The PDK used here is IHP SG13G2 with a modified .lib file: the timing, capacitance and power values were changed, while the .lef, .gds and wire RC files are unchanged. All results below are for the modified .lib, and differ from what the original PDK gives.

## config.mk

```make
export PLATFORM = ihp-sg13g2
export DESIGN_NAME = seg7_frame_decoder
export DESIGN_NICKNAME = d
export VERILOG_FILES = /design/src/rtl/seg7_pkg.sv /design/src/rtl/seg7_glyph_decode.sv /design/src/rtl/seg7_frame_decoder.sv
export SDC_FILE = /design/constraint.sdc
export NUM_CORES = 1
export LEC_CHECK = 0
export BUFFER_PORTS_ARGS = -buffer_cell sg13g2_buf_2
export CAP_MARGIN = 10
export CELL_PAD_IN_SITES_DETAIL_PLACEMENT = 2
export CELL_PAD_IN_SITES_GLOBAL_PLACEMENT = 2
export CORE_ASPECT_RATIO = 0.8
export CORE_MARGIN = 20
export CORE_UTILIZATION = 44
export DETAILED_ROUTE_END_ITERATION = 10
export HOLD_SLACK_MARGIN = 0.06
export LIB_FILES = /design/modified/sg13g2_stdcell_typ_1p20V_25C.lib
export PLACE_DENSITY_LB_ADDON = 0.08
export REMOVE_ABC_BUFFERS = 1
export SLEW_MARGIN = 20
export SYNTH_ARGS = -nofsm -noshare
export SYNTH_HDL_FRONTEND = slang
export SYNTH_SLANG_ARGS = --single-unit
```

## constraint.sdc

```tcl
create_clock -name clk -period 4.7 [get_ports clk]
set_input_delay 1.175 -clock clk [delete_from_list [all_inputs] [get_ports clk]]
set_output_delay 1.175 -clock clk [all_outputs]
set_load 0.05 [all_outputs]
```

## src/rtl/seg7_pkg.sv

```systemverilog
// Shared constants and types for the seven-segment frame decoder:
// glyph patterns (active-low a..g), anode one-hot-low codes and FSM states.
package seg7_pkg;

    localparam logic [6:0] GLYPH_0 = 7'b0000001;
    localparam logic [6:0] GLYPH_1 = 7'b1001111;
    localparam logic [6:0] GLYPH_2 = 7'b0010010;
    localparam logic [6:0] GLYPH_3 = 7'b0000110;
    localparam logic [6:0] GLYPH_4 = 7'b1001100;
    localparam logic [6:0] GLYPH_5 = 7'b0100100;
    localparam logic [6:0] GLYPH_6 = 7'b0100000;
    localparam logic [6:0] GLYPH_7 = 7'b0001111;
    localparam logic [6:0] GLYPH_8 = 7'b0000000;
    localparam logic [6:0] GLYPH_9 = 7'b0000100;
    localparam logic [6:0] GLYPH_A = 7'b0001000;
    localparam logic [6:0] GLYPH_B = 7'b1100000;
    localparam logic [6:0] GLYPH_C = 7'b0110001;
    localparam logic [6:0] GLYPH_D = 7'b1000010;
    localparam logic [6:0] GLYPH_E = 7'b0110000;
    localparam logic [6:0] GLYPH_F = 7'b0111000;

    // Entry [i] holds the pattern that displays hex digit i.
    localparam logic [15:0][6:0] GLYPH_TABLE = {
        GLYPH_F, GLYPH_E, GLYPH_D, GLYPH_C, GLYPH_B, GLYPH_A, GLYPH_9, GLYPH_8,
        GLYPH_7, GLYPH_6, GLYPH_5, GLYPH_4, GLYPH_3, GLYPH_2, GLYPH_1, GLYPH_0
    };

    localparam logic [3:0] AN_DIGIT0 = 4'b1110;
    localparam logic [3:0] AN_DIGIT1 = 4'b1101;
    localparam logic [3:0] AN_DIGIT2 = 4'b1011;
    localparam logic [3:0] AN_DIGIT3 = 4'b0111;
    localparam logic [3:0] AN_BLANK  = 4'b1111;
    localparam logic [6:0] SEG_BLANK = 7'b1111111;

    typedef enum logic [1:0] {
        ST_WAIT   = 2'd0,
        ST_SETTLE = 2'd1,
        ST_HOLD   = 2'd2
    } state_t;

    typedef struct packed {
        logic       legal;
        logic [1:0] pos;
    } anode_t;

    function automatic anode_t decode_anode(input logic [3:0] an);
        anode_t r;
        r = '{legal: 1'b1, pos: 2'd0};
        case (an)
            AN_DIGIT0: r.pos = 2'd0;
            AN_DIGIT1: r.pos = 2'd1;
            AN_DIGIT2: r.pos = 2'd2;
            AN_DIGIT3: r.pos = 2'd3;
            default:   r.legal = 1'b0;
        endcase
        return r;
    endfunction

endpackage

```

## src/rtl/seg7_glyph_decode.sv

```systemverilog
// Combinational glyph lookup: a 7-bit active-low pattern becomes a hex
// nibble, with valid low for any pattern outside the glyph table.
module seg7_glyph_decode
    import seg7_pkg::*;
(
    input  logic [6:0] pattern,
    output logic       valid,
    output logic [3:0] nibble
);

    // NOTE: every output gets a default before the search so no path leaves
    // it unassigned; otherwise synthesis would infer a latch.
    always_comb begin
        valid  = 1'b0;
        nibble = 4'h0;
        for (int i = 0; i < 16; i++) begin
            if (pattern == GLYPH_TABLE[i]) begin
                valid  = 1'b1;
                nibble = 4'(i);
            end
        end
    end

endmodule

```

## src/rtl/seg7_frame_decoder.sv

```systemverilog
// Reassembles a multiplexed 4-digit seven-segment display back into a
// 16-bit hex value by sampling each digit once it has been stable long enough.
module seg7_frame_decoder
    import seg7_pkg::*;
#(
    parameter int unsigned SETTLE_CYCLES = 4
) (
    input  logic        clk,
    input  logic        rst,
    input  logic [6:0]  seg_in,
    input  logic [3:0]  an_in,
    output logic [15:0] value,
    output logic        frame_valid,
    output logic        frame_err,
    output logic [3:0]  digit_seen
);

    localparam logic [7:0] SETTLE_TARGET = 8'(SETTLE_CYCLES);

    logic [6:0]       seg_q;
    logic [3:0]       an_q;
    logic [6:0]       trk_seg;
    logic [3:0]       trk_an;
    state_t           state;
    logic [7:0]       settle_cnt;
    logic [3:0][3:0]  slots;
    logic             err_flag;

    anode_t           sample_an;
    logic             same;
    logic [7:0]       cnt_inc;
    logic             capture;
    logic             glyph_valid;
    logic [3:0]       glyph_nibble;
    logic             frame_done;
    logic [3:0]       seen_base;
    logic             err_base;

    seg7_glyph_decode u_glyph (
        .pattern (seg_q),
        .valid   (glyph_valid),
        .nibble  (glyph_nibble)
    );

    // Input pipeline: reset to blank so nothing is captured out of reset.
    always_ff @(posedge clk or negedge rst) begin
        if (!rst) begin
            seg_q <= SEG_BLANK;
            an_q  <= AN_BLANK;
        end else begin
            seg_q <= seg_in;
            an_q  <= an_in;
        end
    end

    // NOTE: combinational logic uses blocking '=', clocked state uses '<='
    // so every register samples values from before the edge.
    always_comb begin
        sample_an = decode_anode(an_q);
        same      = ({an_q, seg_q} == {trk_an, trk_seg});
        cnt_inc   = (settle_cnt == 8'hFF) ? settle_cnt : settle_cnt + 8'd1;
        capture   = (state == ST_SETTLE) && same && (cnt_inc == SETTLE_TARGET);
    end

    always_ff @(posedge clk or negedge rst) begin
        if (!rst) begin
            state      <= ST_WAIT;
            settle_cnt <= 8'd0;
            trk_seg    <= SEG_BLANK;
            trk_an     <= AN_BLANK;
        end else begin
            case (state)
                ST_WAIT: begin
                    if (sample_an.legal) begin
                        state      <= ST_SETTLE;
                        settle_cnt <= 8'd1;
                        trk_seg    <= seg_q;
                        trk_an     <= an_q;
                    end else begin
                        settle_cnt <= 8'd0;
                    end
                end
                ST_SETTLE, ST_HOLD: begin
                    if (same) begin
                        if (state == ST_SETTLE) begin
                            settle_cnt <= cnt_inc;
                            if (capture) state <= ST_HOLD;
                        end
                    end else if (sample_an.legal) begin
                        state      <= ST_SETTLE;
                        settle_cnt <= 8'd1;
                        trk_seg    <= seg_q;
                        trk_an     <= an_q;
                    end else begin
                        state      <= ST_WAIT;
                        settle_cnt <= 8'd0;
                    end
                end
                default: begin
                    state      <= ST_WAIT;
                    settle_cnt <= 8'd0;
                end
            endcase
        end
    end

    // A full frame is retired one cycle after it fills; a capture in that
    // same cycle starts the next frame instead of being lost.
    always_comb begin
        frame_done = (digit_seen == 4'b1111);
        seen_base  = frame_done ? 4'b0000 : digit_seen;
        err_base   = frame_done ? 1'b0    : err_flag;
    end

    // NOTE: the four nibble slots are reset alongside the flags; they are
    // only 16 flops and a clean reset keeps stale digits out of later frames.
    always_ff @(posedge clk or negedge rst) begin
        if (!rst) begin
            value       <= 16'h0000;
            frame_valid <= 1'b0;
            frame_err   <= 1'b0;
            digit_seen  <= 4'b0000;
            err_flag    <= 1'b0;
            slots       <= '0;
        end else begin
            frame_valid <= frame_done && !err_flag;
            frame_err   <= frame_done && err_flag;
            if (frame_done && !err_flag) value <= slots;

            if (capture) begin
                slots[sample_an.pos]      <= glyph_valid ? glyph_nibble : 4'h0;
                digit_seen                <= seen_base | (4'b0001 << sample_an.pos);
                err_flag                  <= err_base | !glyph_valid;
            end else begin
                digit_seen <= seen_base;
                err_flag   <= err_base;
            end
        end
    end

endmodule

```

## ihp-sg13g2_excerpts/config.mk

```make
# Excerpt of ihp-sg13g2/config.mk
# A value set with ?= is a default, which the design's own settings replace.
export DONT_USE_CELLS += \
sg13g2_lgcp_1 \
sg13g2_sighold \
sg13g2_slgcp_1 \
sg13g2_dfrbp_2
export MIN_ROUTING_LAYER    ?= Metal2
export MAX_ROUTING_LAYER    ?= Metal5
```

## ihp-sg13g2_excerpts/tech.lef

```lef
# Excerpt of ihp-sg13g2/lef/sg13g2_tech.lef
LAYER Metal1
  TYPE ROUTING ;
  DIRECTION HORIZONTAL ;
  PITCH 0.42 ;
  WIDTH 0.16 ;
END Metal1
LAYER Metal2
  TYPE ROUTING ;
  DIRECTION VERTICAL ;
  PITCH 0.48 ;
  WIDTH 0.20 ;
END Metal2
LAYER Metal3
  TYPE ROUTING ;
  DIRECTION HORIZONTAL ;
  PITCH 0.42 ;
  WIDTH 0.20 ;
END Metal3
LAYER Metal4
  TYPE ROUTING ;
  DIRECTION VERTICAL ;
  PITCH 0.48 ;
  WIDTH 0.20 ;
END Metal4
LAYER Metal5
  TYPE ROUTING ;
  DIRECTION HORIZONTAL ;
  PITCH 0.42 ;
  WIDTH 0.20 ;
END Metal5
# Excerpt of ihp-sg13g2/lef/sg13g2_stdcell.lef
SITE CoreSite
  CLASS CORE ;
  SIZE 0.48 BY 3.78 ;
END CoreSite
```

## ihp-sg13g2_excerpts/setRC.tcl

```tcl
# Excerpt of ihp-sg13g2/setRC.tcl
# Resistance in kohm and capacitance in pF, per um of wire. Final timing uses extracted values instead.
set_layer_rc -layer Metal2 -resistance 2.53519E-03 -capacitance 1.69121E-04
set_layer_rc -layer Metal3 -resistance 1.54329E-03 -capacitance 1.82832E-04
set_layer_rc -layer Metal4 -resistance 6.31424E-04 -capacitance 1.66454E-04
set_layer_rc -layer Metal5 -resistance 6.84051E-04 -capacitance 8.57431E-05
set_wire_rc -signal -resistance 2.07259E-03 -capacitance 1.73072E-04
set_wire_rc -clock -resistance 2.48603E-03 -capacitance 1.44812E-04
```

## ihp-sg13g2_excerpts/modified/cells.lib

```liberty
/* Modified .lib (not the original IHP SG13G2 values) */
/* Excerpt of the modified library that the flow read. It holds, for a selection of cell families,
   the type with the most total area after synthesis of the first run. It also covers part of the
   worst setup path after layout of the first run. Delay tables are given for some arcs of that
   path, cut to the rows and columns near its slews and loads. Of an arc's conditions, only those
   that set its delay on the path are kept. The other tables are samples, cut to their first index
   points. Other cells, attributes and tables are omitted. */
/* /design/modified/sg13g2_stdcell_typ_1p20V_25C.lib (modified) */
library (sg13g2_stdcell_typ_1p20V_25C) {
  delay_model : table_lookup;
  capacitive_load_unit (1,pf);
  leakage_power_unit : "1pW";
  time_unit : "1ns";
  voltage_unit : "1V";
  nom_voltage : 1.2;
  power_lut_template (POWER_7x7ds1) {
    variable_1 : input_transition_time;
    variable_2 : total_output_net_capacitance;
  }
  lu_table_template (TIMING_DELAY_7x7ds1) {
    variable_1 : input_net_transition;
    variable_2 : total_output_net_capacitance;
  }
  power_lut_template (passive_POWER_7x1ds1) {
    variable_1 : input_transition_time;
  }
  cell (sg13g2_a22oi_1) {
    area : 10.8486;
    cell_leakage_power : 106.926;
    pin (Y) {
      direction : "output";
      function : "!((A1*A2)+(B1*B2))";
      timing () {
        related_pin : "A1";
        timing_sense : negative_unate;
        timing_type : combinational;
        cell_rise (TIMING_DELAY_7x7ds1) {
          index_1 ("0.0186, 0.0966");
          index_2 ("0.001, 0.0234, 0.039");
          values ( \
            "0.0908465, 0.311724, 0.463245", \
            "0.137807, 0.367678, 0.519826" \
          );
        }
      }
    }
    pin (A1) {
      direction : "input";
      capacitance : 0.00242082;
      rise_capacitance : 0.00240284;
      fall_capacitance : 0.00243879;
    }
    pin (A2) {
      direction : "input";
      capacitance : 0.00241464;
      rise_capacitance : 0.00245471;
      fall_capacitance : 0.00237458;
    }
    pin (B1) {
      direction : "input";
      capacitance : 0.00236954;
      rise_capacitance : 0.00247654;
      fall_capacitance : 0.00226255;
    }
    pin (B2) {
      direction : "input";
      capacitance : 0.002352;
      rise_capacitance : 0.00240146;
      fall_capacitance : 0.00230256;
    }
  }
  cell (sg13g2_and2_1) {
    area : 9.072;
    cell_leakage_power : 118.345;
    pin (X) {
      direction : "output";
      function : "(A*B)";
      timing () {
        related_pin : "A";
        timing_sense : positive_unate;
        timing_type : combinational;
        cell_rise (TIMING_DELAY_7x7ds1) {
          index_1 ("0.0186, 0.0966, 0.174");
          index_2 ("0.001, 0.0234, 0.039");
          values ( \
            "0.0908276, 0.185062, 0.244935", \
            "0.134927, 0.230496, 0.290265", \
            "0.163867, 0.260567, 0.320646" \
          );
        }
      }
    }
    pin (A) {
      direction : "input";
      capacitance : 0.00302565;
      rise_capacitance : 0.0030278;
      fall_capacitance : 0.00302348;
    }
    pin (B) {
      direction : "input";
      capacitance : 0.00301798;
      rise_capacitance : 0.0030815;
      fall_capacitance : 0.00295446;
    }
  }
  cell (sg13g2_buf_1) {
    area : 7.2576;
    cell_leakage_power : 51.849;
    pin (X) {
      direction : "output";
      function : "A";
      timing () {
        related_pin : "A";
        timing_sense : positive_unate;
        timing_type : combinational;
        cell_rise (TIMING_DELAY_7x7ds1) {
          index_1 ("0.0186, 0.0966");
          index_2 ("0.001, 0.0234, 0.039");
          values ( \
            "0.0631201, 0.14645, 0.201792", \
            "0.105377, 0.18952, 0.244951" \
          );
        }
      }
    }
    pin (A) {
      direction : "input";
      capacitance : 0.00181071;
      rise_capacitance : 0.00183418;
      fall_capacitance : 0.00178724;
    }
  }
  cell (sg13g2_dfrbpq_1) {
    area : 48.9888;
    cell_leakage_power : 265.468;
    pin (Q) {
      direction : "output";
      function : "IQ";
      timing () {
        related_pin : "CLK";
        timing_sense : non_unate;
        timing_type : rising_edge;
        cell_fall (TIMING_DELAY_7x7ds1) {
          index_1 ("0.0186, 0.0966");
          index_2 ("0.001, 0.0234, 0.039, 0.0648");
          values ( \
            "0.209828, 0.2844, 0.331474, 0.409168", \
            "0.260976, 0.33572, 0.38298, 0.460633" \
          );
        }
      }
    }
    pin (CLK) {
      direction : "input";
      capacitance : 0.00221574;
      rise_capacitance : 0.00237548;
      fall_capacitance : 0.00202938;
      internal_power () {
        rise_power (passive_POWER_7x1ds1) {
          index_1 ("0.0186, 0.0966");
          values ( \
            "0.0156865, 0.0151379" \
          );
        }
      }
    }
    pin (D) {
      direction : "input";
      capacitance : 0.0011357;
      rise_capacitance : 0.00112762;
      fall_capacitance : 0.00114378;
    }
    pin (RESET_B) {
      direction : "input";
      capacitance : 0.00406933;
      rise_capacitance : 0.00407727;
      fall_capacitance : 0.0040627;
    }
    ff (IQ,IQN) {
      clear : "RESET_B'";
      clocked_on : "CLK";
      next_state : "D";
    }
  }
  cell (sg13g2_inv_1) {
    area : 5.4432;
    cell_leakage_power : 61.7431;
    pin (Y) {
      direction : "output";
      function : "!(A)";
      timing () {
        related_pin : "A";
        timing_sense : negative_unate;
        timing_type : combinational;
        cell_rise (TIMING_DELAY_7x7ds1) {
          index_1 ("0.0186, 0.0966");
          index_2 ("0.001, 0.0234, 0.039");
          values ( \
            "0.0390729, 0.161304, 0.24346", \
            "0.0756835, 0.24202, 0.32745" \
          );
        }
      }
    }
    pin (A) {
      direction : "input";
      capacitance : 0.00255203;
      rise_capacitance : 0.00259809;
      fall_capacitance : 0.00250598;
    }
  }
  cell (sg13g2_mux2_1) {
    area : 18.144;
    cell_leakage_power : 123.169;
    pin (X) {
      direction : "output";
      function : "(!S*A0)+(S*A1)";
      timing () {
        related_pin : "S";
        timing_sense : negative_unate;
        timing_type : combinational;
        when : "(A0 * !A1)";
        cell_fall (TIMING_DELAY_7x7ds1) {
          index_1 ("0.174, 0.3294, 0.6408");
          index_2 ("0.001, 0.0234");
          values ( \
            "0.26864, 0.360223", \
            "0.311057, 0.402771", \
            "0.3731, 0.464847" \
          );
        }
      }
      internal_power () {
        related_pin : "S";
        rise_power (POWER_7x7ds1) {
          index_1 ("0.0186, 0.0966");
          index_2 ("0.001, 0.0234");
          values ( \
            "0.011346, 0.0118217", \
            "0.0112318, 0.0116834" \
          );
        }
      }
    }
    pin (A0) {
      direction : "input";
      capacitance : 0.00286397;
      rise_capacitance : 0.0029077;
      fall_capacitance : 0.00282022;
    }
    pin (A1) {
      direction : "input";
      capacitance : 0.00297115;
      rise_capacitance : 0.00301471;
      fall_capacitance : 0.00292759;
    }
    pin (S) {
      direction : "input";
      capacitance : 0.00520182;
      rise_capacitance : 0.00524949;
      fall_capacitance : 0.00515415;
    }
  }
  cell (sg13g2_nand2_1) {
    area : 7.2576;
    cell_leakage_power : 67.4338;
    pin (Y) {
      direction : "output";
      function : "!(A*B)";
    }
    pin (A) {
      direction : "input";
      capacitance : 0.00282821;
      rise_capacitance : 0.00286909;
      fall_capacitance : 0.00278734;
    }
    pin (B) {
      direction : "input";
      capacitance : 0.00291856;
      rise_capacitance : 0.00303411;
      fall_capacitance : 0.002803;
    }
  }
  cell (sg13g2_nand4_1) {
    area : 10.8864;
    pin (Y) {
      direction : "output";
      function : "!(A*B*C*D)";
      timing () {
        related_pin : "C";
        timing_sense : negative_unate;
        timing_type : combinational;
        cell_fall (TIMING_DELAY_7x7ds1) {
          index_1 ("0.174, 0.3294, 0.6408, 1.263");
          index_2 ("0.001, 0.0234, 0.039");
          values ( \
            "0.228339, 0.582496, 0.812426", \
            "0.277581, 0.669583, 0.906854", \
            "0.34381, 0.818047, 1.07621", \
            "0.430324, 1.05042, 1.35572" \
          );
        }
      }
    }
    pin (A) {
      direction : "input";
      capacitance : 0.00281361;
      rise_capacitance : 0.00284442;
      fall_capacitance : 0.00278279;
    }
    pin (B) {
      direction : "input";
      capacitance : 0.00295013;
      rise_capacitance : 0.00304484;
      fall_capacitance : 0.00285542;
    }
    pin (C) {
      direction : "input";
      capacitance : 0.00296849;
      rise_capacitance : 0.00307565;
      fall_capacitance : 0.00286133;
    }
    pin (D) {
      direction : "input";
      capacitance : 0.00293935;
      rise_capacitance : 0.00305884;
      fall_capacitance : 0.00281987;
    }
  }
  cell (sg13g2_nor2_1) {
    area : 7.2576;
    cell_leakage_power : 41.4618;
    pin (Y) {
      direction : "output";
      function : "!(A+B)";
    }
    pin (A) {
      direction : "input";
      capacitance : 0.00316231;
      rise_capacitance : 0.00313267;
      fall_capacitance : 0.00319195;
    }
    pin (B) {
      direction : "input";
      capacitance : 0.00303582;
      rise_capacitance : 0.00311248;
      fall_capacitance : 0.00295915;
    }
  }
  cell (sg13g2_nor2_2) {
    area : 10.8864;
    pin (Y) {
      direction : "output";
      function : "!(A+B)";
      timing () {
        related_pin : "A";
        timing_sense : negative_unate;
        timing_type : combinational;
        cell_rise (TIMING_DELAY_7x7ds1) {
          index_1 ("0.3294, 0.6408");
          index_2 ("0.0234, 0.039");
          values ( \
            "0.29177, 0.374355", \
            "0.37287, 0.477938" \
          );
        }
      }
    }
    pin (A) {
      direction : "input";
      capacitance : 0.00603545;
      rise_capacitance : 0.0059879;
      fall_capacitance : 0.006083;
    }
    pin (B) {
      direction : "input";
      capacitance : 0.00582849;
      rise_capacitance : 0.00598116;
      fall_capacitance : 0.00567581;
    }
  }
  cell (sg13g2_nor4_2) {
    area : 21.7728;
    pin (Y) {
      direction : "output";
      function : "!(A+B+C+D)";
      timing () {
        related_pin : "D";
        timing_sense : negative_unate;
        timing_type : combinational;
        cell_rise (TIMING_DELAY_7x7ds1) {
          index_1 ("0.0186, 0.0966");
          index_2 ("0.001, 0.0468");
          values ( \
            "0.0915309, 0.499674", \
            "0.12721, 0.537331" \
          );
        }
      }
    }
    pin (A) {
      direction : "input";
      capacitance : 0.00598924;
      rise_capacitance : 0.00592004;
      fall_capacitance : 0.00605842;
    }
    pin (B) {
      direction : "input";
      capacitance : 0.00594585;
      rise_capacitance : 0.0059278;
      fall_capacitance : 0.00596388;
    }
    pin (C) {
      direction : "input";
      capacitance : 0.00589894;
      rise_capacitance : 0.00592816;
      fall_capacitance : 0.00586973;
    }
    pin (D) {
      direction : "input";
      capacitance : 0.00575533;
      rise_capacitance : 0.00594743;
      fall_capacitance : 0.00556323;
    }
  }
  cell (sg13g2_o21ai_1) {
    area : 9.072;
    cell_leakage_power : 59.5208;
    pin (Y) {
      direction : "output";
      function : "!((A1+A2)*B1)";
      timing () {
        related_pin : "A1";
        timing_sense : negative_unate;
        timing_type : combinational;
        cell_rise (TIMING_DELAY_7x7ds1) {
          index_1 ("0.0186, 0.0966");
          index_2 ("0.001, 0.0234");
          values ( \
            "0.0935781, 0.313078", \
            "0.133488, 0.358445" \
          );
        }
      }
      internal_power () {
        related_pin : "B1";
        rise_power (POWER_7x7ds1) {
          index_1 ("0.0186, 0.0966, 0.174");
          index_2 ("0.001, 0.0234");
          values ( \
            "0.00205411, 0.00267701", \
            "0.00186809, 0.00239073", \
            "0.00204793, 0.00221528" \
          );
        }
      }
    }
    pin (A1) {
      direction : "input";
      capacitance : 0.00276467;
      rise_capacitance : 0.00284063;
      fall_capacitance : 0.00268871;
    }
    pin (A2) {
      direction : "input";
      capacitance : 0.00273929;
      rise_capacitance : 0.00289258;
      fall_capacitance : 0.002586;
    }
    pin (B1) {
      direction : "input";
      capacitance : 0.0026319;
      rise_capacitance : 0.00270569;
      fall_capacitance : 0.0025581;
    }
  }
  cell (sg13g2_or2_1) {
    area : 9.072;
    cell_leakage_power : 68.937;
    pin (X) {
      direction : "output";
      function : "(A+B)";
    }
    pin (A) {
      direction : "input";
      capacitance : 0.00264156;
      rise_capacitance : 0.00263145;
      fall_capacitance : 0.00265166;
    }
    pin (B) {
      direction : "input";
      capacitance : 0.00245792;
      rise_capacitance : 0.00251339;
      fall_capacitance : 0.00240244;
    }
  }
  cell (sg13g2_or4_1) {
    area : 14.5152;
    pin (X) {
      direction : "output";
      function : "(A+B+C+D)";
      timing () {
        related_pin : "A";
        timing_sense : positive_unate;
        timing_type : combinational;
        cell_fall (TIMING_DELAY_7x7ds1) {
          index_1 ("0.0966, 0.174, 0.3294");
          index_2 ("0.001, 0.0234, 0.039");
          values ( \
            "0.395269, 0.556988, 0.634703", \
            "0.430402, 0.593286, 0.670346", \
            "0.482811, 0.6497, 0.728103" \
          );
        }
      }
    }
    pin (A) {
      direction : "input";
      capacitance : 0.002769;
      rise_capacitance : 0.00278309;
      fall_capacitance : 0.00275491;
    }
    pin (B) {
      direction : "input";
      capacitance : 0.00267195;
      rise_capacitance : 0.00270951;
      fall_capacitance : 0.0026344;
    }
    pin (C) {
      direction : "input";
      capacitance : 0.0026369;
      rise_capacitance : 0.00269145;
      fall_capacitance : 0.00258236;
    }
    pin (D) {
      direction : "input";
      capacitance : 0.00254905;
      rise_capacitance : 0.00266063;
      fall_capacitance : 0.00243747;
    }
  }
  cell (sg13g2_xor2_1) {
    area : 14.5152;
    cell_leakage_power : 160.791;
    pin (X) {
      direction : "output";
      function : "(A^B)";
      timing () {
        related_pin : "A";
        timing_sense : non_unate;
        timing_type : combinational;
        cell_rise (TIMING_DELAY_7x7ds1) {
          index_1 ("0.0186, 0.0966, 0.174");
          index_2 ("0.001, 0.0234");
          values ( \
            "0.0710587, 0.230707", \
            "0.105681, 0.270758", \
            "0.126868, 0.304472" \
          );
        }
      }
    }
    pin (A) {
      direction : "input";
      capacitance : 0.00620489;
      rise_capacitance : 0.00627874;
      fall_capacitance : 0.00613103;
    }
    pin (B) {
      direction : "input";
      capacitance : 0.00554646;
      rise_capacitance : 0.00563411;
      fall_capacitance : 0.00545881;
    }
  }
}
```

(results with the modified .lib)
Use of the excerpt's cells after synthesis of the first run
- instances and area (cell ; count ; area (µm²)):
    dfrbpq_1 ; 71 ; 3478.2
    mux2_1 ; 40 ; 725.8
    o21ai_1 ; 20 ; 181.4
    xor2_1 ; 12 ; 174.2
    nor2_1 ; 22 ; 159.7
    inv_1 ; 27 ; 147.0
    a22oi_1 ; 12 ; 130.2
    nand2_1 ; 17 ; 123.4
    buf_1 ; 11 ; 79.8
    nand4_1 ; 7 ; 76.2
    and2_1 ; 5 ; 45.4
    or2_1 ; 5 ; 45.4
    nor4_2 ; 2 ; 43.5
    or4_1 ; 2 ; 29.0
    nor2_2 ; 2 ; 21.8
    other types (16) ; 74 ; 796.5
    all cells ; 329 ; 6257.4

Worst setup path after layout of the first run, arc by arc
With extracted wires. A load is pins plus wire; the timer also models wire resistance, so a delay can differ from the table's value at that load.
- kind: reg-to-reg
- clock arrival at the launching flip-flop: 0.4059 ns
- arc by arc (cell ; pins ; edges ; input wire delay (ns) ; input slew (ns) ; fanout ; load (pF) ; cell delay (ns) ; arrival at the output (ns)):
    dfrbpq_1 ; CLK to Q ; rise to fall ; 0.0000 ; 0.0416 ; 6 ; 0.0248 ; 0.3034 ; 0.7093
    or4_1 ; A to X ; fall to fall ; 0.0004 ; 0.1112 ; 1 ; 0.0066 ; 0.4426 ; 1.1523
    nor4_2 ; D to Y ; fall to rise ; 0.0001 ; 0.0965 ; 8 ; 0.0460 ; 0.5294 ; 1.6818
    nand4_1 ; C to Y ; rise to fall ; 0.0012 ; 0.6332 ; 3 ; 0.0189 ; 0.7197 ; 2.4026
    nor2_2 ; A to Y ; fall to rise ; 0.0003 ; 0.5502 ; 4 ; 0.0331 ; 0.4104 ; 2.8133
    mux2_1 ; S to X ; rise to fall ; 0.0006 ; 0.4042 ; 1 ; 0.0029 ; 0.3336 ; 3.1475
- arrival time: 3.1475 ns
- data required time: 4.9329 ns
- slack: 1.7854 ns

(results with the modified .lib)
==> flow_summary.toml, run 1 <==
[min_path]
min_path_type = "reg2reg"

[timing]
fin_setup_tns_ns = 0
hold_violations = 0
drv_fanout = 1
maxSlewHeadroom_pct = 72.0
layout_setup_ws_ns = 1.79
tightest_slew_ns = 0.703
fin_hold_ws_ns = 0.443
fin_crit_sh_pct = 62.0
maxSlewViolCount = 0
fin_skew_ns = 0.00521
post-route-min-period_ns = 2.91
rsz0062_at_grt = "false"
max_freq_mhz = 343
finalSetupViolCount = 0

[cts]
cts_root_buf = "buf_4"
max-clock-path-buffers = 2
numCtsBuffers = 17
clk_pin_slew_worst_paths_ns = 0.04
clk_latency_ns = 0.41
clock_sinks = 71
cts_max_level = 4
ctsHoldBuffers = 0
cts_resized = 0
post-cts-setup-buffers = 0
tritoncts = "done"

[routing]
post_drt_via_cell_ratio = 6.32
first_pass_iters = 3
num_vias = 2516
ant_nets = 0
drt-total-wl_mm = 11.6
wl_per_cell_um = 29.2
post-route-drc-count = 0
routed.top_layer = "Metal4"
metal3_wirelength_mm = 5.45
metal2_length_mm = 6.15
drt_iter0_drc = 98
dr_wl_metal4_um = 13

[worst_setup_path]
critical_path.top_delay_family = "simple AND/OR/NAND/NOR gates"
path_class = "reg2reg"
max_stage_delay_ns = 0.72
cp-end-kind = "flop"
slowest_stage = "nand4_1"
path_cells = "or4_1 > nor4_2 > nand4_1 > nor2_2 > mux2_1"
r2r_slack_ns = 1.79
crit_buf_inv = 0
critPathMaxFanout = 8
cp-start-kind = "flop"
crit_arrival_ns = 3.15
crit_required_ns = 4.93

[floorplan]
rows = 27
dieArea_mm2 = 0.0254
start_util_pct = 46.1
coreArea_mm2 = 0.0136
die_width_um = 173
dieHeight_um = 147
io_pins = 35
taps = 0

[global_routing]
grt_usage_pct = 6.51
grt_max_degree = 17
grt_pass1_wl_mm = 18.5
grt-ovfl-total = 0
first_global_vias = 2827
antenna_found_initial = 0

[final_layout]
multi_input_area_mm2 = 0.00245
ff_latch_area_mm2 = 0.00348
drive_above_1_share_pct = 14.3
antenna_cells = 0
post-route-util_pct = 51.7
fin_nets = 404
layout.cells.non_filler = 398
fillCellCount = 826
area_delta_synth_final_pct = 12.0

[yosys]
muxShareOfSynthArea_pct = 11.6
yosysSeqAreaShare_pct = 55.6
synth_xor_area_share_pct = 2.78
avgSynthCellArea_um2 = 19.0
synth_comb_area_leader = "simple AND/OR/NAND/NOR gates"
synth_cells = 329
ys_ff_latch = 71
yosys.area_share.simple_pct = 17.0
synth-warning-count = 1
synth_compound_area_share_pct = 7.82
ys_types = 31
synthesis.area_mm2 = 0.00626

[job]
cap_viol_max_count = 0

[outcome]
violations = "max-fanout violations"
status = "complete, but fails checks"

[pwr]
vdd_drop_max_mv = 3.08
power.leakage_uw = 0.354
power.density_mw_per_mm2 = 237

[place]
port_buffers = 34
place_congestion = 0.504
placedCellCount = 372
hpwlAfterDp_mm = 8.83
dp_slack_ns = 1.77
path summary, 6_finish.rpt:
| path | from | to | cells past startpoint |
|---|---|---|---|
| setup / recovery | settle_cnt[3] | slots[10] | 5 |
| hold / removal | slots[9] | value[9] | 1 |
| setup reg to reg | settle_cnt[3] | slots[10] | 5 |
| hold reg to reg | slots[9] | value[9] | 1 |
| max in group asynchronous | rst | value[7] | 5 |
| min in group asynchronous | rst | trk_seg[2] | 1 |
routing by layer:
layer | global-route usage, % | vias up
Metal1 | - | 1323
Metal2 | 16.2 | 1187
Metal3 | 10.5 | 6
Metal4 | 0 | 0
Metal5 | 0 | -
where the power goes:
| part | switching, uW | internal, uW | total [uW] |
|---|---|---|---|
| sequential | 15.9 | 1200 | 1210 |
| combinational | 40.0 | 43.7 | 83.7 |
| clock | 152 | 211 | 363 |
cell families after synthesis:
group,after synthesis
simple gates,114
flops,71
compound gates,49
buf+inv,43
mux,40
xor+xnor,12
stage by stage:
stage	power (uW)	area, um^2
final	1660	7010
after global routing	1700	7010
after CTS	1670	7010
after detailed placement	1310	6570
after global placement	1310	6570
after floorplan	1280	6080
sequential cells by signal, indices dropped and copies added, names as in the netlist:
signal	flops
value	16
state	2
trk_seg	7
settle_cnt	8
seg_q	7
an_q	4
err_flag	1
digit_seen	4
slots	16
trk_an	4
frame_err	1
frame_valid	1
area by class of cell:
| type | count | share of cell area, % |
|---|---|---|
| Clock buffer | 17 | 5.59 |
| Clock inverter | 9 | 0.699 |
| Inverter | 27 | 2.10 |
| Multi-Input combinational cell | 215 | 35.0 |
| Sequential cell | 71 | 49.6 |
| Timing Repair Buffer | 59 | 6.99 |
cells in the mapped netlist:
cell type	count	area (um^2)
a21oi_1	11	99.8
nor4_2	2	43.5
nor3_1	13	118
nand4_1	7	76.2
and4_1	2	29.0
buf_4	2	29.0
buf_1	11	79.8
nand2b_1	12	109
or2_1	5	45.4
and3_1	1	12.7
nand2_2	1	10.9
or3_1	2	25.4
inv_1	27	147
nor4_1	5	54.4
nand2_1	17	123
a221oi_1	1	14.5
nand3b_1	2	25.4
a22oi_1	12	130
buf_8	3	70.8
xor2_1	12	174
or4_1	2	29.0
mux2_1	40	726
nor2b_1	5	45.4
nor3_2	1	16.3
nand3_1	8	72.6
o21ai_1	20	181
and2_1	5	45.4
nor2_2	2	21.8
nor2_1	22	160
dfrbpq_1	71	3480
a21o_1	5	63.5
layout by cell type, fill, tap and decap left out:
master and n:
or2_1 5, and2_1 5, and4_1 2, a21o_1 5, nand4_1 7, or3_1 2
inv_1 36, nor2b_1 5, xor2_1 12, buf_4 1, o21ai_1 20, buf_8 16
or4_1 2, nand3_1 8, nand2_2 1, mux2_1 40, nor3_1 13, a22oi_1 12
nor2_2 2, nor2_1 22, buf_1 25, nand3b_1 2, nor4_1 5, dfrbpq_1 71
buf_2 34, a21oi_1 11, nand2b_1 12, nor3_2 1, a221oi_1 1, and3_1 1
nand2_1 17, nor4_2 2
(Power assumes the default switching activity.)
==> inputs of run 2 (changes only) <==
- ABC_AREA: not set -> 1
- CORE_UTILIZATION: 44 -> 36
- clock period: 4.7 -> 2.45 ns (I/O delays scaled with it)
(results with the modified .lib)
==> run 2 against run 1 <==
Compared with the run above: the run still ends with max-fanout violations unresolved; synthesized area is 4.3% lower; global-route usage is 0.62 points lower; final area is 6.3% higher; clock skew hardly changed; sequential power is 98% higher; cell count is 14% higher; register-to-register slack worse by 1.6 ns; critical path type unchanged; critical endpoint is now slots[0]; largest cell class unchanged.
==> flow_summary.toml, run 2 <==
[global_routing]
grt_pass1_wl_mm = 19.2
first_global_vias = 2950
grt-ovfl-total = 0
grt_max_degree = 17
grt_usage_pct = 5.89
antenna_found_initial = 0

[worst_setup_path]
r2r_slack_ns = 0.17
crit_arrival_ns = 2.42
cp-end-kind = "flop"
critPathMaxFanout = 8
crit_buf_inv = 3
path_class = "reg2reg"
critical_path.top_delay_family = "simple AND/OR/NAND/NOR gates"
worstRegToRegCells = 10
max_stage_delay_ns = 0.35
cp-start-kind = "flop"
crit_required_ns = 2.60
path_cells = "nand2_2 > buf_1 > nor2_2 > nor2b_2 > nor2b_2 > nand2_2 > nor3_1 > inv_2 > buf_2 > o21ai_1"
reg2reg_to = "slots[0]"
slowest_stage = "nor3_1"
timing.rr.start = "settle_cnt[0]"

[place]
hpwlAfterDp_mm = 9.15
placed_area_mm2 = 0.00654
port_buffers = 34
place_congestion = 0.490
placedCellCount = 415

[routing]
drt-total-wl_mm = 12.0
wl_per_cell_um = 26.4
first_pass_iters = 4
num_vias = 2559
post-route-drc-count = 0
ant_nets = 0
post_drt_via_cell_ratio = 5.64
drt_iter0_drc = 92

[min_path]
min_to = "seg_q[4]"
holdPathStages = 2
holdCritStartpoint = "seg_in[4]"
min_path_type = "in2reg"

[timing]
max_freq_mhz = 439
finalSetupViolCount = 0
maxSlewHeadroom_pct = 85.0
maxSlewViolCount = 0
fin_crit_sh_pct = 92.9
tightest_slew_ns = 0.376
drv_fanout = 1
post-route-min-period_ns = 2.28
hold_violations = 0
fin_hold_ws_ns = 0.422
fin_skew_ns = 0.00487

[yosys]
synth_top_cell_by_area = "dfrbpq_1"
yosysTopAreaCellShare_pct = 58.1
avgSynthCellArea_um2 = 17.2
synthTopCellsByArea = "dfrbpq_1, o21ai_1, nor2_1"
ys_ff_latch = 71
synth_flop_cell = "dfrbpq_1"
synth_comb_area_leader = "simple AND/OR/NAND/NOR gates"
ys_types = 27
muxShareOfSynthArea_pct = 4.85
synth_xor_area_share_pct = 3.15
yosysSeqAreaShare_pct = 58.1
synth.most_common_cell = "dfrbpq_1"
synth_compound_area_share_pct = 8.75
synth-warning-count = 1
synthTopCellsByCount = "dfrbpq_1, nor2_1, nand2_1"
synth_cells = 348
yosys.area_share.simple_pct = 20.5
synthesis.area_mm2 = 0.00599

[pwr]
switching_share_pct = 13.6
seqPwrFrac_pct = 63.6
vdd_drop_max_mv = 9.96
p_comb_share_pct = 6.0
pwr-share-clk_pct = 30.4
power.leakage_uw = 0.451
switchingPower_uw = 511
power.density_mw_per_mm2 = 505
p_int_uw = 3250
total_power_uw = 3760

[final_layout]
drive_above_1_share_pct = 18.5
antenna_cells = 0
stdcell_area_mm2 = 0.00745
top_regs = "slots: 16 flops, value: 16 flops, settle_cnt: 8 flops"
final_common_cell = "dfrbpq_1"
layout.cells.non_filler = 454
fin_nets = 460
area_delta_synth_final_pct = 24.3
final_cell_mix = "dfrbpq_1, inv_1, nor2_1"

[floorplan]
die_width_um = 184
dieArea_mm2 = 0.0286
start_util_pct = 38.0
dieHeight_um = 155
io_pins = 35
rows = 29
taps = 0
coreArea_mm2 = 0.0158

[outcome]
violations = "max-fanout violations"
status = "complete, but fails checks"

[cts]
cts_root_buf = "buf_8"
clk_pin_slew_worst_paths_ns = 0.03
cts_max_level = 4
clk_latency_ns = 0.35
clock_sinks = 71
max-clock-path-buffers = 2
numCtsBuffers = 17
tritoncts = "done"

[job]
cap_viol_max_count = 0
## run 2: cell count changes after synthesis, moves of 7 or more
cell	change
o21ai_1	+16
a22oi_1	-10
a21oi_1	+7
nand2b_1	-9
nand2_1	+25
mux2_1	-24
inv_1	+14
buf_1	-11
nor2_1	+21
## run 2: kinds of logic after synthesis
logic type      after synthesis
simple gates                143
buf+inv                      48
flops                        71
mux                          16
compound gates               57
xor+xnor                     13
## run 2: area by class of cell
type                       instances  area, um^2
fill                            1013        8340
sequential                        71        3480
multi-input combinational        229        2240
clock buffer                      17         749
timing repair buffer              83         677
inverter                          45         256
clock inverter                     9        49.0
## run 2: power groups by stage
stage | Sequential (uW) | Combinational, uW | Clock (uW)
6_report | 2390 | 226 | 1140
5_1_grt | 2400 | 256 | 1210
4_1_cts | 2390 | 223 | 1170
3_5_place_dp | 2420 | 222 | 0
3_3_place_gp | 2410 | 214 | 0
2_1_floorplan | 2410 | 158 | 0
## run 2: timing repair
| action | 4_1_cts | 5_1_grt |
|---|---|---|
| hold buffers | 0 | 0 |
| endpoints found under the setup margin | 0 | 22 |
| setup buffers | 0 | 13 |
| gates resized for setup | 0 | 5 |
## run 2: worst max-delay path by stage
stage / startpoint / endpoint / depth (start not counted)
after floorplan: seg_q[1] / trk_an[1] / 9
after global placement: seg_q[0] / slots[11] / 11
after detailed placement: an_q[1] / trk_seg[1] / 9
after CTS: an_q[1] / trk_seg[1] / 9
after global routing: an_q[2] / slots[2] / 10
final: settle_cnt[0] / slots[0] / 10
## run 2: routing by layer
metal / global-route usage, % / vias to the layer above / wire, um
Metal1: - / 1395 / -
Metal2: 14.0 / 1151 / 6280
Metal3: 10.0 / 13 / 5630
Metal4: 0 / 0 / 64
Metal5: 0 / - / 0
## run 2: metrics by stage
stage | util, % | TNS, ns | setup slack, ns
3_5_place_dp | 41.4 | 0 | 0.106
6_report | 47.2 | 0 | 0.174
3_3_place_gp | 41.4 | 0 | 0.235
4_1_cts | 46.5 | 0 | 0.0897
2_1_floorplan | - | 0 | 0.270
5_1_grt | 47.2 | -0.923 | -0.0960
==> inputs of run 3 (changes only) <==
--- a/config.mk
+++ b/config.mk
@@ -8,5 +8,5 @@
 export ABC_AREA = 1
 export BUFFER_PORTS_ARGS = -buffer_cell sg13g2_buf_2
-export CAP_MARGIN = 10
+export CAP_MARGIN = 20
 export CELL_PAD_IN_SITES_DETAIL_PLACEMENT = 2
 export CELL_PAD_IN_SITES_GLOBAL_PLACEMENT = 2
==> constraint.sdc (replaced) <==
create_clock -name clk -period 1.85 [get_ports clk]
set_input_delay 0.2775 -clock clk [delete_from_list [all_inputs] [get_ports clk]]
set_output_delay 0.2775 -clock clk [all_outputs]
set_load 0.05 [all_outputs]
(results with the modified .lib)
==> run 3 against run 2 <==
Compared with the run above: the run ends with max-fanout violations, negative setup slack unresolved; setup slack worse by 0.65 ns; critical path depth did not move; clock-buffer cell count is the same; largest cell class unchanged; largest power group unchanged; fmax down 2.0%; final area grew 18%; critical endpoint is now slots[6]; global-route usage increased by 1.4 points; register-to-register slack got worse by 0.65 ns; highest routed layer unchanged; power rose by 39%; non-clock buffer count rose by 104; via count rose by 21%; clock power rose by 35%; die area did not move.
==> flow_summary.toml, run 3 (synthesized netlist as in run 2, its figures left out) <==
[cts]
max-clock-path-buffers = 2
cts_root_buf = "buf_8"
clock_sinks = 71
numCtsBuffers = 17
cts_max_level = 4
tritoncts = "done"
clk_pin_slew_worst_paths_ns = 0.03
clk_latency_ns = 0.35

[global_routing]
first_global_vias = 3299
grt-ovfl-total = 0
grt_pass1_wl_mm = 23.4
grt_usage_pct = 7.26
grt_max_degree = 17
antenna_found_initial = 0

[worst_setup_path]
crit_start = "an_q[2]"
path_class = "reg2reg"
critPathMaxFanout = 5
timing.rr.start = "an_q[2]"
cp-end-kind = "flop"
crit_required_ns = 2.00
cp-start-kind = "flop"
crit_arrival_ns = 2.47

[final_layout]
antenna_cells = 0
layout.cells.non_filler = 558
fin_nets = 564
drive_above_1_share_pct = 30.8
area_delta_synth_final_pct = 46.9
top_regs = "slots: 16 flops, value: 16 flops, settle_cnt: 8 flops"
final_common_cell = "buf_1"
final_cell_mix = "buf_1, dfrbpq_1, buf_2"

[routing]
dr_wl_metal4_um = 220
post-route-drc-count = 0
num_vias = 3096
metal2_length_mm = 9.21
post_drt_via_cell_ratio = 5.55
drt_iter0_drc = 125
routed.top_layer = "Metal4"
metal3_wirelength_mm = 6.40
wl_per_cell_um = 28.4
first_pass_iters = 4
drt-total-wl_mm = 15.8
ant_nets = 0

[place]
place_congestion = 0.486
placedCellCount = 506
port_buffers = 34
hpwlAfterDp_mm = 10.2

[pwr]
total_power_uw = 5240
p_comb_share_pct = 10.1
switching_share_pct = 15.3
power.leakage_uw = 0.384
p_int_uw = 4440
vdd_drop_max_mv = 8.14
switchingPower_uw = 801
power.density_mw_per_mm2 = 595
seqPwrFrac_pct = 60.5
pwr-share-clk_pct = 29.4

[job]
cap_viol_max_count = 0

[timing]
fin_setup_tns_ns = -12.60
fin_crit_sh_pct = 126
maxSlewHeadroom_pct = 78.2
rsz0062_at_grt = "true"
drv_fanout = 1
fin_skew_ns = 0.00338
tightest_slew_ns = 0.547
post-route-min-period_ns = 2.32
hold_violations = 0
finalSetupViolCount = 41
layout_setup_ws_ns = -0.472
max_freq_mhz = 431
maxSlewViolCount = 0

[floorplan]
taps = 0
die_width_um = 184
io_pins = 35
dieArea_mm2 = 0.0286
start_util_pct = 38.0
coreArea_mm2 = 0.0158
dieHeight_um = 155
rows = 29

[outcome]
status = "complete, but fails checks"
violations = "max-fanout violations, negative setup slack"

[min_path]
min_path_type = "in2reg"
holdCritStartpoint = "seg_in[6]"
## run 3: cell count changes in the layout (fill, tap and decap cells not counted), moves of 10 or more
cell      change
nand2_1      -17
nor2_2       +20
a21oi_1      -12
dfrbpq_1     -10
a21oi_2      +12
buf_1        +80
dfrbpq_2     +10
nor2_1       -20
buf_8        +11
nand2_2      +17
## run 3: metal layers
layer | up-vias | GRT usage [%]
Metal3 | 36 | 10.9
Metal1 | 1599 | -
Metal4 | 0 | 0
Metal5 | - | 0
Metal2 | 1461 | 19.1
## run 3: worst paths after layout
check,end,cells after the start,slack (ns)
worst max-delay path,slots[6],10,-0.47
worst min-delay path,seg_q[6],2,0.09
worst max register to register,slots[6],10,-0.47
worst min register to register,slots[8],2,0.44
max in group asynchronous,slots[13],3,1.02
min in group asynchronous,trk_seg[5],2,0.43
## run 3: power by group through the flow
stage / combinational [uW] / clock (uW) / sequential [uW]
after CTS: 485 / 1550 / 3160
final: 527 / 1540 / 3170
after global routing: 573 / 1620 / 3180
after floorplan: 209 / 0 / 3190
after global placement: 356 / 0 / 3180
after detailed placement: 376 / 0 / 3190
## run 3: worst max-delay path, stage by stage (launching register included)
cell and delay [ns]:
dfrbpq_2 0.26, xor2_1 0.15, nor2_2 0.15, nand3_1 0.32, nor2_2 0.22, nand2_2 0.15, buf_1 0.14, nor2_2 0.18
nand2b_2 0.26, buf_8 0.18, o21ai_1 0.14
## run 3: final cells by class
cell class	instances	area [um^2]
Clock inverter	9	49.0
Clock buffer	17	749
Multi-Input combinational cell	229	2460
Fill cell	960	6980
Inverter	45	272
Timing Repair Buffer	187	1780
Sequential cell	71	3500
## run 3: what timing repair did
| action | in CTS | in global routing |
|---|---|---|
| setup endpoints to repair | 42 | 50 |
| pin swaps | 21 | 19 |
| hold buffers | 0 | 0 |
| resized for setup | 77 | 30 |
| setup buffers | 22 | 11 |
## run 3: through the flow
stage	hold slack, ns	utilization, %	cell area, um^2	worst slack [ns]
floorplan	0.357	-	5960	-0.330
global placement	0.421	45.8	7220	-0.254
detailed placement	0.428	45.8	7220	-0.351
CTS	0.0690	54.4	8580	-0.335
global route	0.0673	55.8	8800	-0.640
finish	0.0851	55.8	8800	-0.472
